File: config.mk
export PLATFORM = asap7
export DESIGN_NAME = writeback_stage
export DESIGN_NICKNAME = d
export VERILOG_FILES = /design/src/rtl/writeback_stage.sv
export SDC_FILE = /design/constraint.sdc
export NUM_CORES = 1
export LEC_CHECK = 0
export ABC_AREA = 1
export BUFFER_PORTS_ARGS = -buffer_cell BUFx2_ASAP7_75t_R
export CAP_MARGIN = 20
export CORE_ASPECT_RATIO = 0.5
export CORE_UTILIZATION = 35
export CORNER = TC
export DETAILED_ROUTE_END_ITERATION = 12
export SLEW_MARGIN = 20
export SYNTH_ARGS = -nofsm -noshare
export SYNTH_HDL_FRONTEND = slang
export SYNTH_SLANG_ARGS = --single-unit
File: constraint.sdc
# times in ps, capacitances in fF
create_clock -name clk -period 858 [get_ports clk]
set_clock_uncertainty 15 [all_clocks]
set_input_delay 0 -clock clk [delete_from_list [all_inputs] [get_ports clk]]
set_output_delay 0 -clock clk [all_outputs]
set_load 0.5 [all_outputs]
File: src/rtl/writeback_stage.sv
// Writeback stage: retires MEM/WB, owns the 8x16 regfile (R7 = PC) and CZ flags.
// Optional WB_BYPASS_EN makes register reads write-through in the retiring cycle.
module writeback_stage (
    input  logic        clk,
    input  logic        reset,
    input  logic        in_valid,
    input  logic [5:0]  in_op,
    input  logic [2:0]  in_regA,
    input  logic [2:0]  in_regB,
    input  logic [2:0]  in_regC,
    input  logic [15:0] in_alu,
    input  logic [15:0] in_mem,
    input  logic [15:0] in_pc1,
    input  logic        in_rf_write,
    input  logic        in_ccr_write,
    input  logic [1:0]  in_ccr_value,
    input  logic [2:0]  rd_addr1,
    input  logic [2:0]  rd_addr2,
    output logic [15:0] rd_data1,
    output logic [15:0] rd_data2,
    input  logic        pc_write,
    input  logic [15:0] pc_in,
    output logic [15:0] r7_out,
    output logic        r7_redirect,
    output logic        fwd_we,
    output logic [2:0]  fwd_dest,
    output logic [15:0] fwd_data,
    output logic [1:0]  ccr_out,
    output logic        wb_pr_valid,
    output logic [5:0]  wb_pr_op,
    output logic [2:0]  wb_pr_regA,
    output logic [2:0]  wb_pr_regB,
    output logic [2:0]  wb_pr_regC,
    output logic        wb_pr_CCR_write,
    output logic [15:0] wb_pr_data
);

    logic [15:0] regs [8];
    logic [1:0]  ccr;
    logic        writes;
    logic [2:0]  dest;
    logic [15:0] data;
    logic        pc_only;

    always_comb begin
        writes = 1'b0;
        dest   = in_regA;
        data   = in_alu;
        unique case (in_op[5:2])
            4'b0000, 4'b0010: begin
                writes = 1'b1;
                dest   = in_regC;
            end
            4'b0001: begin
                writes = 1'b1;
                dest   = in_regB;
            end
            4'b0011: writes = 1'b1;
            4'b0100: begin
                writes = 1'b1;
                data   = in_mem;
            end
            4'b1000, 4'b1001: begin
                writes = 1'b1;
                data   = in_pc1;
            end
            default: writes = 1'b0;
        endcase
    end

    assign fwd_we      = in_valid & in_rf_write & writes;
    assign fwd_dest    = fwd_we ? dest : 3'd0;
    assign fwd_data    = fwd_we ? data : 16'd0;
    assign r7_redirect = fwd_we & (fwd_dest == 3'd7);
    // A retiring R7 write beats the fetch-side PC update.
    assign pc_only     = pc_write & ~r7_redirect;

    always_ff @(posedge clk) begin
        if (reset) begin
            for (int i = 0; i < 8; i++) regs[i] <= 16'd0;
        end else begin
            if (fwd_we) regs[fwd_dest] <= fwd_data;
            if (pc_only) regs[7] <= pc_in;
        end
    end

    always_ff @(posedge clk) begin
        if (reset) begin
            ccr <= 2'b00;
        end else if (in_valid & in_ccr_write) begin
            ccr <= in_ccr_value;
        end
    end

    always_ff @(posedge clk) begin
        if (reset) begin
            wb_pr_valid     <= 1'b0;
            wb_pr_op        <= 6'b111111;
            wb_pr_regA      <= 3'd0;
            wb_pr_regB      <= 3'd0;
            wb_pr_regC      <= 3'd0;
            wb_pr_CCR_write <= 1'b0;
            wb_pr_data      <= 16'd0;
        end else begin
            wb_pr_valid     <= in_valid;
            wb_pr_op        <= in_valid ? in_op : 6'b111111;
            wb_pr_regA      <= in_regA;
            wb_pr_regB      <= in_regB;
            wb_pr_regC      <= in_regC;
            wb_pr_CCR_write <= in_valid & in_ccr_write;
            wb_pr_data      <= fwd_data;
        end
    end

    always_comb begin
        rd_data1 = regs[rd_addr1];
        rd_data2 = regs[rd_addr2];
`ifdef WB_BYPASS_EN
        if (fwd_we && rd_addr1 == fwd_dest) rd_data1 = fwd_data;
        else if (pc_only && rd_addr1 == 3'd7) rd_data1 = pc_in;
        if (fwd_we && rd_addr2 == fwd_dest) rd_data2 = fwd_data;
        else if (pc_only && rd_addr2 == 3'd7) rd_data2 = pc_in;
`endif
    end

    assign r7_out  = regs[7];
    assign ccr_out = ccr;

endmodule

# Word-level counts from Yosys, hierarchy flattened
# Memory sizes are Yosys's and may differ from the RTL's.
# Cells that the tools add are included.
dict set report word_totals {
  regBits 35
  mem_bits_rw 128
  out_inout_bits 104
  memories 1
}
dict set report op_classes {
  n_eq_ne 7
  n_mux 17
  bitwise_logic 8
  n_reduce_logical 6
}
# memory words word_bits read_ports rd_clocked_by_memory_dff wr line
set mem_list {}
lappend mem_list {regs 8 16 3 0 8 38} ;# logic [15:0] regs [8];
# cell count
set ops {}
lappend ops {{16-bit two-way mux} 3}
lappend ops {{16-bit case mux with 2 select lines} 1}
lappend ops {{16-bit OR reduction} 1}
lappend ops {{1-bit two-way mux} 10}
lappend ops {{4-bit by 2-bit == test with 1-bit output (second input constant)} 2}
lappend ops {{4-bit == test (second input constant)} 2}
lappend ops {{7-bit OR reduction} 1}
lappend ops {{3-bit two-way mux} 2}
lappend ops {{3-bit case mux with 2 select lines} 1}
lappend ops {{2-bit OR reduction} 3}
lappend ops {{1-bit bitwise AND} 5}
lappend ops {{4-bit by 1-bit == test with 1-bit output (second input constant)} 1}
lappend ops {{4-bit by 3-bit == test with 1-bit output (second input constant)} 1}
lappend ops {{4-bit zero test} 1}
lappend ops {{3-bit == test (second input constant)} 1}
lappend ops {{1-bit inverter} 2}
lappend ops {{1-bit OR} 1}

# Logic depth before layout (Yosys ltp)
# Gate-level depths: netlist of the first run.
dict set report logic_depth {
  depth_word 13
  depth_mapped 13
  ltp_nobuf 11
}

# Worst setup path after synthesis of the first run
# OpenSTA, ideal clock, no wires.
dict set report synth_path {
  path_type {input to register}
  start {input port in_op[4]}
  end {memory regs[7][10]}
  setup_ps 20.3
  t_arrival_ps 275.2
  slack_ps 547.5
  cell_stages 12
  path_buffers 3
  path_cell_list {BUFx6f NOR2x2 OAI21x1 NAND2x2 INVx1 NOR2x1 NOR3x1 AOI21x1 BUFx6f BUFx6f NAND3x2 NAND2x2}
}
# item line
set synth_lines {}
lappend synth_lines {{start: declaration} 7} ;# input logic [5:0] in_op,
lappend synth_lines {{end: declaration} 38}

==> results of run 1 <==
[logic make-up (layout without fill, tap and decap cells)]
kind of cell,Yosys count,in the layout,share of synthesized area (%)
DFF,163,163,34.28
buffers and inverters,164,601,7.971
AOI/OAI and AO/OA,492,492,35.13
and+or+nand+nor,280,280,22.62
[worst reg2reg max path, stage delays in order (launching register included)]
cell	delay (ps)
DFFHQNx1	66
INVx1	30
NAND3x1	16
NAND2x1	18
BUFx2	20
[sequential cells by signal, summed over array words and instances (netlist names)]
name             count
wb_pr_regA           3
wb_pr_data          16
regs               128
wb_pr_valid          1
wb_pr_regB           3
ccr_out              2
wb_pr_regC           3
wb_pr_op             6
wb_pr_CCR_write      1
[worst max-delay path by stage]
stage | start | end | slack [ps]
after floorplan | in_op[4] | regs[7][10]$_DFFE_PP_ | 547
after global placement | in_op[2] | regs[7][9]$_DFFE_PP_ | 309
after detailed placement | in_op[2] | regs[7][13]$_DFFE_PP_ | 396
after CTS | in_op[2] | regs[7][8]$_DFFE_PP_ | 416
after global routing | in_op[3] | regs[7][10]$_DFFE_PP_ | 388
final | in_op[3] | regs[7][10]$_DFFE_PP_ | 405
[cell type report]
type,instances,share of cell area [%]
repair buffers,487,20.40
flip-flops and latches,163,26.44
inverters,82,2.181
multi-input cells,772,44.54
clock inverters,7,0.4704
clock buffers,25,3.901
well taps,128,2.076
[metrics by stage]
step	cells	cell area, µm²	util (%)	power [mW]	hold slack (ps)
after floorplan	1099	138.7	-	0.3036	-10.03
after global placement	1347	150.1	38.81	0.3267	9.902
after detailed placement	1349	150.4	38.89	0.3276	10.18
after CTS	1658	178.4	46.14	0.6221	-4.954
after global routing	1664	179.8	46.50	0.6374	2.235
final	1664	179.8	46.50	0.6248	2.712
[power groups by stage]
stage          clock network [mW]  logic, mW  registers, mW
6_report                    0.280      0.112          0.233
5_1_grt                     0.289      0.116          0.233
4_1_cts                     0.281      0.109          0.233
3_5_place_dp                    0     0.0886          0.239
3_3_place_gp                    0     0.0877          0.239
2_1_floorplan                   0     0.0654          0.238
[layout by cell type, fill, tap and decap left out, types with 13 or more instances in the layout]
master / synthesis / layout
DFFHQNx1: 163 / 163
AO22x1: 13 / 13
NAND3x1: 13 / 13
AOI21x1: 18 / 18
OAI21x1: 115 / 115
BUFx2: 53 / 476
OAI22x1: 14 / 14
NAND3x2: 14 / 14
NAND2x2: 19 / 19
NAND2x1: 145 / 145
AND2x2: 30 / 30
INVx1: 67 / 65
NOR2x1: 26 / 26
INVx2: 14 / 16
AO21x1: 327 / 327
BUFx16f: 0 / 19
NOR3x1: 18 / 18
[metal layers]
metal | global-route usage [%] | share of wire (%)
M2 | 24.82 | 36
M3 | 22.68 | 48
M4 | 3.880 | 11
M5 | 3.797 | 5.0
M6 | 0 | 0
M7 | 0 | 0
==> results.py, run 1 <==
metrics = {
    "timing": {
        "finalSetupTns_ps": 0,
        "clock.fmax_ghz": 2.210,
        "slew_headroom_pct": 27.66,
        "rsz0062_at_grt": "no",
        "setup_slack_ps": 405.5,
        "worstMarginPinSlew_ps": 231.5,
        "min_period_ps": 452.5,
        "period_share_pct": 52.74,
        "setup_violations": 0,
        "slew_viol_final": 0,
        "hold_viol": 0,
    },
    "setup_path": {
        "cp_common_cell": "BUFx2",
        "r2r_end": "regs[7][1]$_DFFE_PP_",
        "crit_family": "buffers and inverters",
        "crit_type": "input port to register",
        "endpoint_kind": "register",
        "path_buf_inv": 8,
        "path_cells": "BUFx2, BUFx2, BUFx2, INVx2, NAND2x2, NOR2x2, NOR2x2, AOI21x1, NAND3x2, OAI21x1, BUFx3, INVx8, AOI21x1, BUFx2, NAND2x2, BUFx2",
        "crit_cells": 16,
        "regToRegStartpoint": "regs[7][1]$_DFFE_PP_",
        "r2r_setup_slack_ps": 685,
        "cp.required_ps": 903,
        "r2r_cells": 4,
        "worstPathMaxFanout": 18,
        "slowest_stage": "NAND3x2",
        "crit_arrival_ps": 497,
        "slowest_delay_ps": 84,
        "crit_path_start_kind": "input port",
    },
    "die": {
        "floorplan.initialDensity_pct": 35.86,
        "fp.dieH_um": 16.07,
        "ios": 197,
        "core_um2": 386.7,
        "row_count": 51,
        "die_x_um": 30.15,
        "die_area_um2": 484.6,
    },
    "global_routing": {
        "grt_overflow": 0,
        "grt_pass1_wl_um": 6610,
        "grt_start_max_net_pins": 66,
        "grtUsageTotal_pct": 11.31,
        "grt_pass1_vias": 11649,
    },
    "min_path": {
        "holdCritStartpoint": "in_mem[11]",
        "hold_end": "regs[5][11]$_SDFFCE_PN0P_",
        "min_path_type": "input port to register",
        "holdPathStages": 6,
    },
    "cells_and_area": {
        "layout.area.seq_um2": 47.53,
        "antenna_cells": 0,
        "layout.nets": 1616,
        "final_layout_size_suffix_gt1_share_pct": 39.84,
        "synthToLayoutAreaGrowth_pct": 29.66,
        "num-fill-cells": 1877,
        "multi_input_area_um2": 80.07,
    },
    "route": {
        "wl_m3_um": 2159,
        "drcViolationCount": 0,
        "wire_per_inst_um": 2.725,
        "viasPerCell": 7.385,
        "totalWireLength_um": 4535,
        "wl_m4_um": 502,
        "drt-m2-wl_um": 1645,
        "vias": 12288,
        "drt_first_pass_iters": 4,
        "antenna_left": 0,
        "drtIter0Drc": 186,
    },
    "logic_synthesis": {
        "ys_ff_latch": 163,
        "ys_seq_area_share_pct": 34.28,
        "netlist_top_cells_count": "327 x AO21x1, 163 x DFFHQNx1, 145 x NAND2x1",
        "synth.most_common_cell": "AO21x1",
        "synth_nets": 1192,
        "netlist_area_um2": 138.7,
        "synth_top_area_share_pct": 34.28,
        "synth_ff_type": "DFFHQNx1",
        "synth.avg_cell_area_um2": 0.1262,
        "syn_inst": 1099,
        "yosys.area.top_type": "DFFHQNx1",
        "ys_types": 27,
        "ys_warn_count": 1,
        "ys_top_cells_by_area": "DFFHQNx1 34%, AO21x1 21%, OAI21x1 9.7%",
        "async_reset_ff_share_pct": 0,
    },
    "clock_tree": {
        "path_clk_slew_ps": 14,
        "cts_buffers": 17,
        "cts.path.max_buffers": 2,
        "cts_root_buffer": "BUFx8",
        "cts_resized": 0,
        "cts_max_level": 4,
        "holdBufCountCts": 277,
        "cts_setup_buffers": 0,
        "cts_tree": "built",
        "clk_latency_ps": 80,
        "cts_sinks": 163,
    },
    "placed_design": {
        "dp_hpwl_um": 2786,
        "preCtsSetupSlack_ps": 396.4,
        "io_buffers": 196,
        "gp_congestion": 0.5518,
    },
    "power_and_ir_drop": {
        "switching_share_pct": 26.43,
        "ir_drop_v": 0.001617,
        "combPwrFrac_pct": 17.9,
        "intPower_mw": 0.4596,
        "p_leak_nw": 164.1,
        "clock_power_share_pct": 44.8,
        "power_density_mw_per_mm2": 3476,
        "power_frac_seq_pct": 37.3,
        "p_sw_mw": 0.1651,
    },
    "status": {
        "outcome": "finished clean",
    },
    "job": {
        "max_cap_violations": 0,
    },
}
Note: power is estimated with default switching activity, not from simulation.
==> inputs of run 2 (changes only) <==
==> constraint.sdc (replaced) <==
# times in ps, capacitances in fF
create_clock -name clk -period 419 [get_ports clk]
set_clock_uncertainty 15 [all_clocks]
set_input_delay 0 -clock clk [delete_from_list [all_inputs] [get_ports clk]]
set_output_delay 0 -clock clk [all_outputs]
set_load 0.5 [all_outputs]
==> run 2 against run 1 <==
Compared with the run above: clock power is 120% higher; combinational power is 100% higher; first-iteration DRC count is 4.8% lower; via count is 0.25% lower; worst setup slack worse by 350 ps; utilization is 0.24 points higher; hold slack better by 0.51 ps; final area is 0.51% higher; sequential power is 100% higher; non-clock buffer count is 14 higher; clock-buffer cell count stayed put; sequential share of layout area is 0.13 points lower.
==> results.py, run 2 (synthesized netlist as in run 1, its figures left out) <==
metrics = {
    "timing": {
        "setup_slack_ps": 52.89,
        "worstMarginPinSlew_ps": 232.9,
        "period_share_pct": 87.38,
        "slew_headroom_pct": 27.21,
        "hold_viol": 0,
        "slew_viol_final": 0,
        "finalSetupTns_ps": 0,
        "rsz0062_at_grt": "no",
        "min_period_ps": 366.1,
        "setup_violations": 0,
        "clock.fmax_ghz": 2.731,
    },
    "cells_and_area": {
        "largest_reg_flops": 128,
        "num-fill-cells": 1799,
        "antenna_cells": 0,
        "final_cell_mix": "475 x BUFx2, 327 x AO21x1, 163 x DFFHQNx1, 145 x NAND2x1, 115 x OAI21x1",
        "final_util_pct": 46.73,
        "top_regs": "regs x128, wb_pr_data x16, wb_pr_op x6",
        "layout.nets": 1630,
        "final_layout_size_suffix_gt1_share_pct": 40.35,
        "synthToLayoutAreaGrowth_pct": 30.33,
        "top_register": "regs",
        "final_common_cell": "BUFx2",
        "stdcell_area_um2": 180.7,
    },
    "setup_path": {
        "slowest_delay_ps": 53,
        "path_cells": "BUFx2, BUFx2, BUFx2, BUFx2, INVx2, NAND2x2, NOR2x2, NOR2x2, AOI21x1, BUFx3, NAND3x2, BUFx3, NOR2x1, BUFx2",
        "slowest_stage": "BUFx3",
        "crit_type": "input port to primary output",
        "crit_path_start_kind": "input port",
        "cp_common_cell": "BUFx2",
        "endpoint_kind": "primary output",
        "worstPathMaxFanout": 17,
        "cp.required_ps": 404,
        "r2r_cells": 4,
        "crit_arrival_ps": 351,
    },
    "clock_tree": {
        "cts_buffers": 17,
        "path_clk_slew_ps": 13,
        "cts_resized": 0,
        "cts_sinks": 163,
        "cts_root_buffer": "BUFx8",
        "cts_max_level": 4,
        "cts.path.max_buffers": 2,
        "clk_latency_ps": 81,
        "cts_tree": "built",
    },
    "die": {
        "ios": 197,
        "core_um2": 386.7,
        "die_x_um": 30.15,
        "die_area_um2": 484.6,
        "floorplan.initialDensity_pct": 35.86,
        "fp.dieH_um": 16.07,
        "row_count": 51,
    },
    "global_routing": {
        "grt_pass1_wl_um": 6563,
        "grt_pass1_vias": 11802,
        "grt_start_max_net_pins": 65,
        "grtUsageTotal_pct": 11.15,
        "grt_overflow": 0,
    },
    "route": {
        "drtIter0Drc": 177,
        "drcViolationCount": 0,
        "drt_first_pass_iters": 3,
        "viasPerCell": 7.309,
        "wire_per_inst_um": 2.650,
        "vias": 12257,
        "totalWireLength_um": 4444,
        "antenna_left": 0,
    },
    "min_path": {
        "holdPathStages": 7,
        "min_path_type": "input port to register",
    },
    "power_and_ir_drop": {
        "ir_drop_v": 0.003686,
        "switching_share_pct": 25.44,
        "intPower_mw": 0.9863,
        "clock_power_share_pct": 46.7,
        "p_leak_nw": 165.6,
        "power_density_mw_per_mm2": 7322,
        "p_sw_mw": 0.3366,
        "combPwrFrac_pct": 17.2,
        "power_frac_seq_pct": 36.1,
    },
    "job": {
        "max_cap_violations": 0,
    },
    "placed_design": {
        "preCtsSetupSlack_ps": 44.91,
        "gp_congestion": 0.5583,
        "dpl_cell_area_um2": 152.1,
        "dp_hpwl_um": 2807,
        "io_buffers": 196,
    },
    "status": {
        "outcome": "finished clean",
    },
}
==> run 2: changes by cell type in the layout (fill, tap and decap cells not counted), sizes merged <==
cell,change
CKINVDC,-1
BUF,+14
==> run 2: final cells by class <==
class                   instances  area (µm²)  area share, %
clock buffers                  25       7.786          4.309
clock inverters                 6      0.5249         0.2905
inverters                      82       3.922          2.170
multi-input cells             772       80.07          44.31
flip-flops and latches        163       47.53          26.30
well taps                     128       3.732          2.066
repair buffers                501       37.14          20.55
==> run 2: repair_timing <==
action,in CTS,in global routing
hold buffers,279,0
hold endpoints to repair,64,0
setup buffers,0,0
==> run 2: final timing paths <==
| kind | start | endpoint | slack, ps |
|---|---|---|---|
| setup / recovery | in_op[5] | r7_redirect | 53 |
| hold / removal | in_rf_write | wb_pr_data[12]$_SDFF_PP0_ | 3 |
| setup reg to reg | regs[7][5]$_DFFE_PP_ | regs[7][5]$_DFFE_PP_ | 247 |
| hold reg to reg | regs[4][10]$_SDFFCE_PN0P_ | regs[4][10]$_SDFFCE_PN0P_ | 39 |
==> run 2: worst max-delay path, delay by kind of cell <==
family                 cells  cell delay [ps]
AOI/OAI and AO/OA          1               20
buffers and inverters      8              207
and+or+nand+nor            5              118
==> run 2: per-layer routing <==
layer / GRT usage, % / wire [µm] / vias to the layer above
M1: - / - / 4583
M2: 24.51 / 1598 / 6558
M3: 22.76 / 2147 / 902
M4: 3.345 / 479 / 210
M5: 3.629 / 216 / 4
M6: 0 / 1 / 0
M7: 0 / 0 / -
==> run 2: metrics by stage <==
stage / hold WS (ps) / cells / power (mW)
6_report: 3.219 / 1677 / 1.323
5_1_grt: 3.425 / 1677 / 1.347
4_1_cts: 0.01153 / 1677 / 1.321
3_5_place_dp: 10.19 / 1367 / 0.6739
3_3_place_gp: 10.52 / 1367 / 0.6725
2_1_floorplan: -10.03 / 1099 / 0.6216
==> run 2: power by group through the flow <==
stage	Clock (mW)	Sequential, mW	Combinational, mW
after global routing	0.634	0.477	0.237
after CTS	0.619	0.477	0.226
after detailed placement	0	0.490	0.184
after global placement	0	0.490	0.183
after floorplan	0	0.488	0.134
final	0.618	0.477	0.228
==> inputs of run 3 (changes only) <==
--- a/config.mk
+++ b/config.mk
@@ -9,10 +9,10 @@
 export BUFFER_PORTS_ARGS = -buffer_cell BUFx2_ASAP7_75t_R
 export CAP_MARGIN = 20
 export CORE_ASPECT_RATIO = 0.5
-export CORE_UTILIZATION = 35
+export CORE_UTILIZATION = 42
 export CORNER = TC
 export DETAILED_ROUTE_END_ITERATION = 12
-export SLEW_MARGIN = 20
+export SLEW_MARGIN = 25
 export SYNTH_ARGS = -nofsm -noshare
 export SYNTH_HDL_FRONTEND = slang
 export SYNTH_SLANG_ARGS = --single-unit
==> constraint.sdc (replaced) <==
# times in ps, capacitances in fF
create_clock -name clk -period 346 [get_ports clk]
set_clock_uncertainty 15 [all_clocks]
set_input_delay 0 -clock clk [delete_from_list [all_inputs] [get_ports clk]]
set_output_delay 0 -clock clk [all_outputs]
set_load 0.5 [all_outputs]
==> run 3 against run 2 <==
Compared with the run above: the run now ends with hold timing unresolved; sequential cell count unchanged; global-route usage up 1.5 points; cell count is essentially flat; wire length fell by 3.4%; clock power increased by 17%; hold slack worse by 5.4 ps; clock-buffer cell count rose by 4; critical endpoint is now fwd_data[5]; largest power group unchanged.
==> results.py, run 3 (synthesized netlist as in run 1, its figures left out) <==
metrics = {
    "global_routing": {
        "grtUsageTotal_pct": 12.61,
        "grt_pass1_wl_um": 6429,
        "grt_pass1_vias": 11606,
        "grtUsagem4_pct": 3.859,
        "grt_use_m3_pct": 24.75,
        "grt_overflow": 0,
        "globalRoutem2Util_pct": 28.73,
        "grt_start_max_net_pins": 65,
        "grt_busiest_layer": "M2",
    },
    "route": {
        "drt_first_pass_iters": 4,
        "antenna_left": 0,
        "drtIter0Drc": 334,
        "drcViolationCount": 0,
        "totalWireLength_um": 4292,
        "viasPerCell": 7.355,
        "vias": 12327,
        "wire_per_inst_um": 2.561,
    },
    "cells_and_area": {
        "antenna_cells": 0,
        "layout.area.seq_um2": 47.53,
        "final_cell_mix": "478 x BUFx2, 327 x AO21x1, 163 x DFFHQNx1, 145 x NAND2x1, 115 x OAI21x1",
        "multi_input_area_um2": 80.07,
        "synthToLayoutAreaGrowth_pct": 30.54,
        "final_layout_size_suffix_gt1_share_pct": 40.89,
        "final_common_cell": "BUFx2",
        "top_register": "regs",
        "final_util_pct": 55.61,
        "largest_reg_flops": 128,
        "num-fill-cells": 1675,
        "top_regs": "regs x128, wb_pr_data x16, wb_pr_op x6",
        "layout.nets": 1638,
    },
    "timing": {
        "min_period_ps": 332.9,
        "setup_violations": 0,
        "hold_viol": 4,
        "worstMarginPinSlew_ps": 220.7,
        "fin_hold_ws_ps": -2.187,
        "slew_headroom_pct": 31.02,
        "slew_viol_final": 0,
        "period_share_pct": 96.22,
        "clock.fmax_ghz": 3.004,
        "rsz0062_at_grt": "no",
        "finalSetupTns_ps": 0,
    },
    "setup_path": {
        "worstPathMaxFanout": 11,
        "cp.required_ps": 331,
        "slowest_delay_ps": 46,
        "path_cells": "BUFx2, BUFx2, BUFx2, BUFx2, INVx2, NAND2x2, NOR2x2, NOR2x2, AOI21x1, BUFx3, OAI21x1, INVx2, BUFx2",
        "endpoint_kind": "primary output",
        "crit_type": "input port to primary output",
        "cp_common_cell": "BUFx2",
        "slowest_stage": "BUFx3",
        "path_buf_inv": 8,
        "crit_arrival_ps": 318,
        "crit_path_start_kind": "input port",
        "crit_family": "buffers and inverters",
    },
    "die": {
        "fp.dieH_um": 14.85,
        "die_x_um": 27.70,
        "floorplan.initialDensity_pct": 42.60,
        "row_count": 47,
        "core_um2": 325.5,
        "die_area_um2": 411.2,
        "ios": 197,
    },
    "clock_tree": {
        "cts_tree": "built",
        "cts_sinks": 163,
        "cts.path.max_buffers": 2,
        "cts_buffers": 17,
        "clk_latency_ps": 83,
        "path_clk_slew_ps": 14,
        "cts_root_buffer": "BUFx8",
        "cts_max_level": 4,
        "cts_setup_buffers": 0,
    },
    "placed_design": {
        "dp_hpwl_um": 2747,
        "gp_congestion": 0.5517,
        "io_buffers": 196,
    },
    "power_and_ir_drop": {
        "power_density_mw_per_mm2": 8714,
        "p_leak_nw": 166.8,
        "ir_drop_v": 0.004246,
    },
    "min_path": {
        "min_path_type": "input port to register",
    },
    "status": {
        "violations": "hold timing",
        "outcome": "finished with violations",
    },
    "job": {
        "max_cap_violations": 0,
    },
}
[run 3: cell count changes in the layout (fill, tap and decap cells not counted), sizes merged]
cell,delta
BUF,+12
INV,-3
[run 3: report_power, final]
part	leakage, nW	switching [mW]	internal [mW]
combinational	119	0.144	0.134
clock	12.3	0.246	0.476
sequential	35.9	0.00607	0.571
[run 3: layer usage]
layer | vias to the layer above | wire length, µm
M7 | - | 1
M6 | 2 | 0
M5 | 2 | 191
M4 | 196 | 464
M3 | 929 | 2019
M2 | 6598 | 1615
M1 | 4600 | -
[run 3: worst paths after layout]
| kind | start | slack [ps] | endpoint | cells after the start |
|---|---|---|---|---|
| max | in_op[5] | 13 | fwd_data[5] | 13 |
| min | in_pc1[13] | -2 | regs[6][13]$_SDFFCE_PN0P_ | 6 |
| max reg2reg | regs[7][5]$_DFFE_PP_ | 180 | regs[7][5]$_DFFE_PP_ | 4 |
| min reg2reg | regs[4][10]$_SDFFCE_PN0P_ | 39 | regs[4][10]$_SDFFCE_PN0P_ | 1 |
[run 3: what timing repair did]
action | 4_1_cts | 5_1_grt
hold buffers | 276 | 3
endpoints found under the setup margin | 0 | 4
endpoints found under the hold margin | 66 | 9
gates resized for setup | 0 | 4
[run 3: per-stage QoR]
stage | hold slack, ps | total power, mW | setup slack [ps] | instance area, µm² | cells
3_3_place_gp | 10.19 | 0.8138 | 16.68 | 152.6 | 1365
6_report | -2.187 | 1.577 | 13.08 | 181.0 | 1676
2_1_floorplan | -10.03 | 0.7528 | 35.46 | 138.7 | 1099
3_5_place_dp | 10.38 | 0.8151 | 10.36 | 152.6 | 1365
5_1_grt | 0.9173 | 1.606 | 0.9925 | 181.0 | 1676
4_1_cts | 0.2373 | 1.573 | 10.29 | 180.7 | 1673
[run 3: area by class of cell]
| cell class | count | area share (%) |
|---|---|---|
| timing repair buffer | 509 | 20.98 |
| clock inverter | 3 | 0.1208 |
| tap | 118 | 1.901 |
| multi-input combinational | 772 | 44.24 |
| clock buffer | 29 | 4.310 |
| sequential | 163 | 26.26 |
| inverter | 82 | 2.191 |
[run 3: worst register-to-register path, stage by stage (launching register included)]
cell and delay (ps):
DFFHQNx1 64, INVx1 30, NAND3x2 15, NAND2x2 15, BUFx2 18
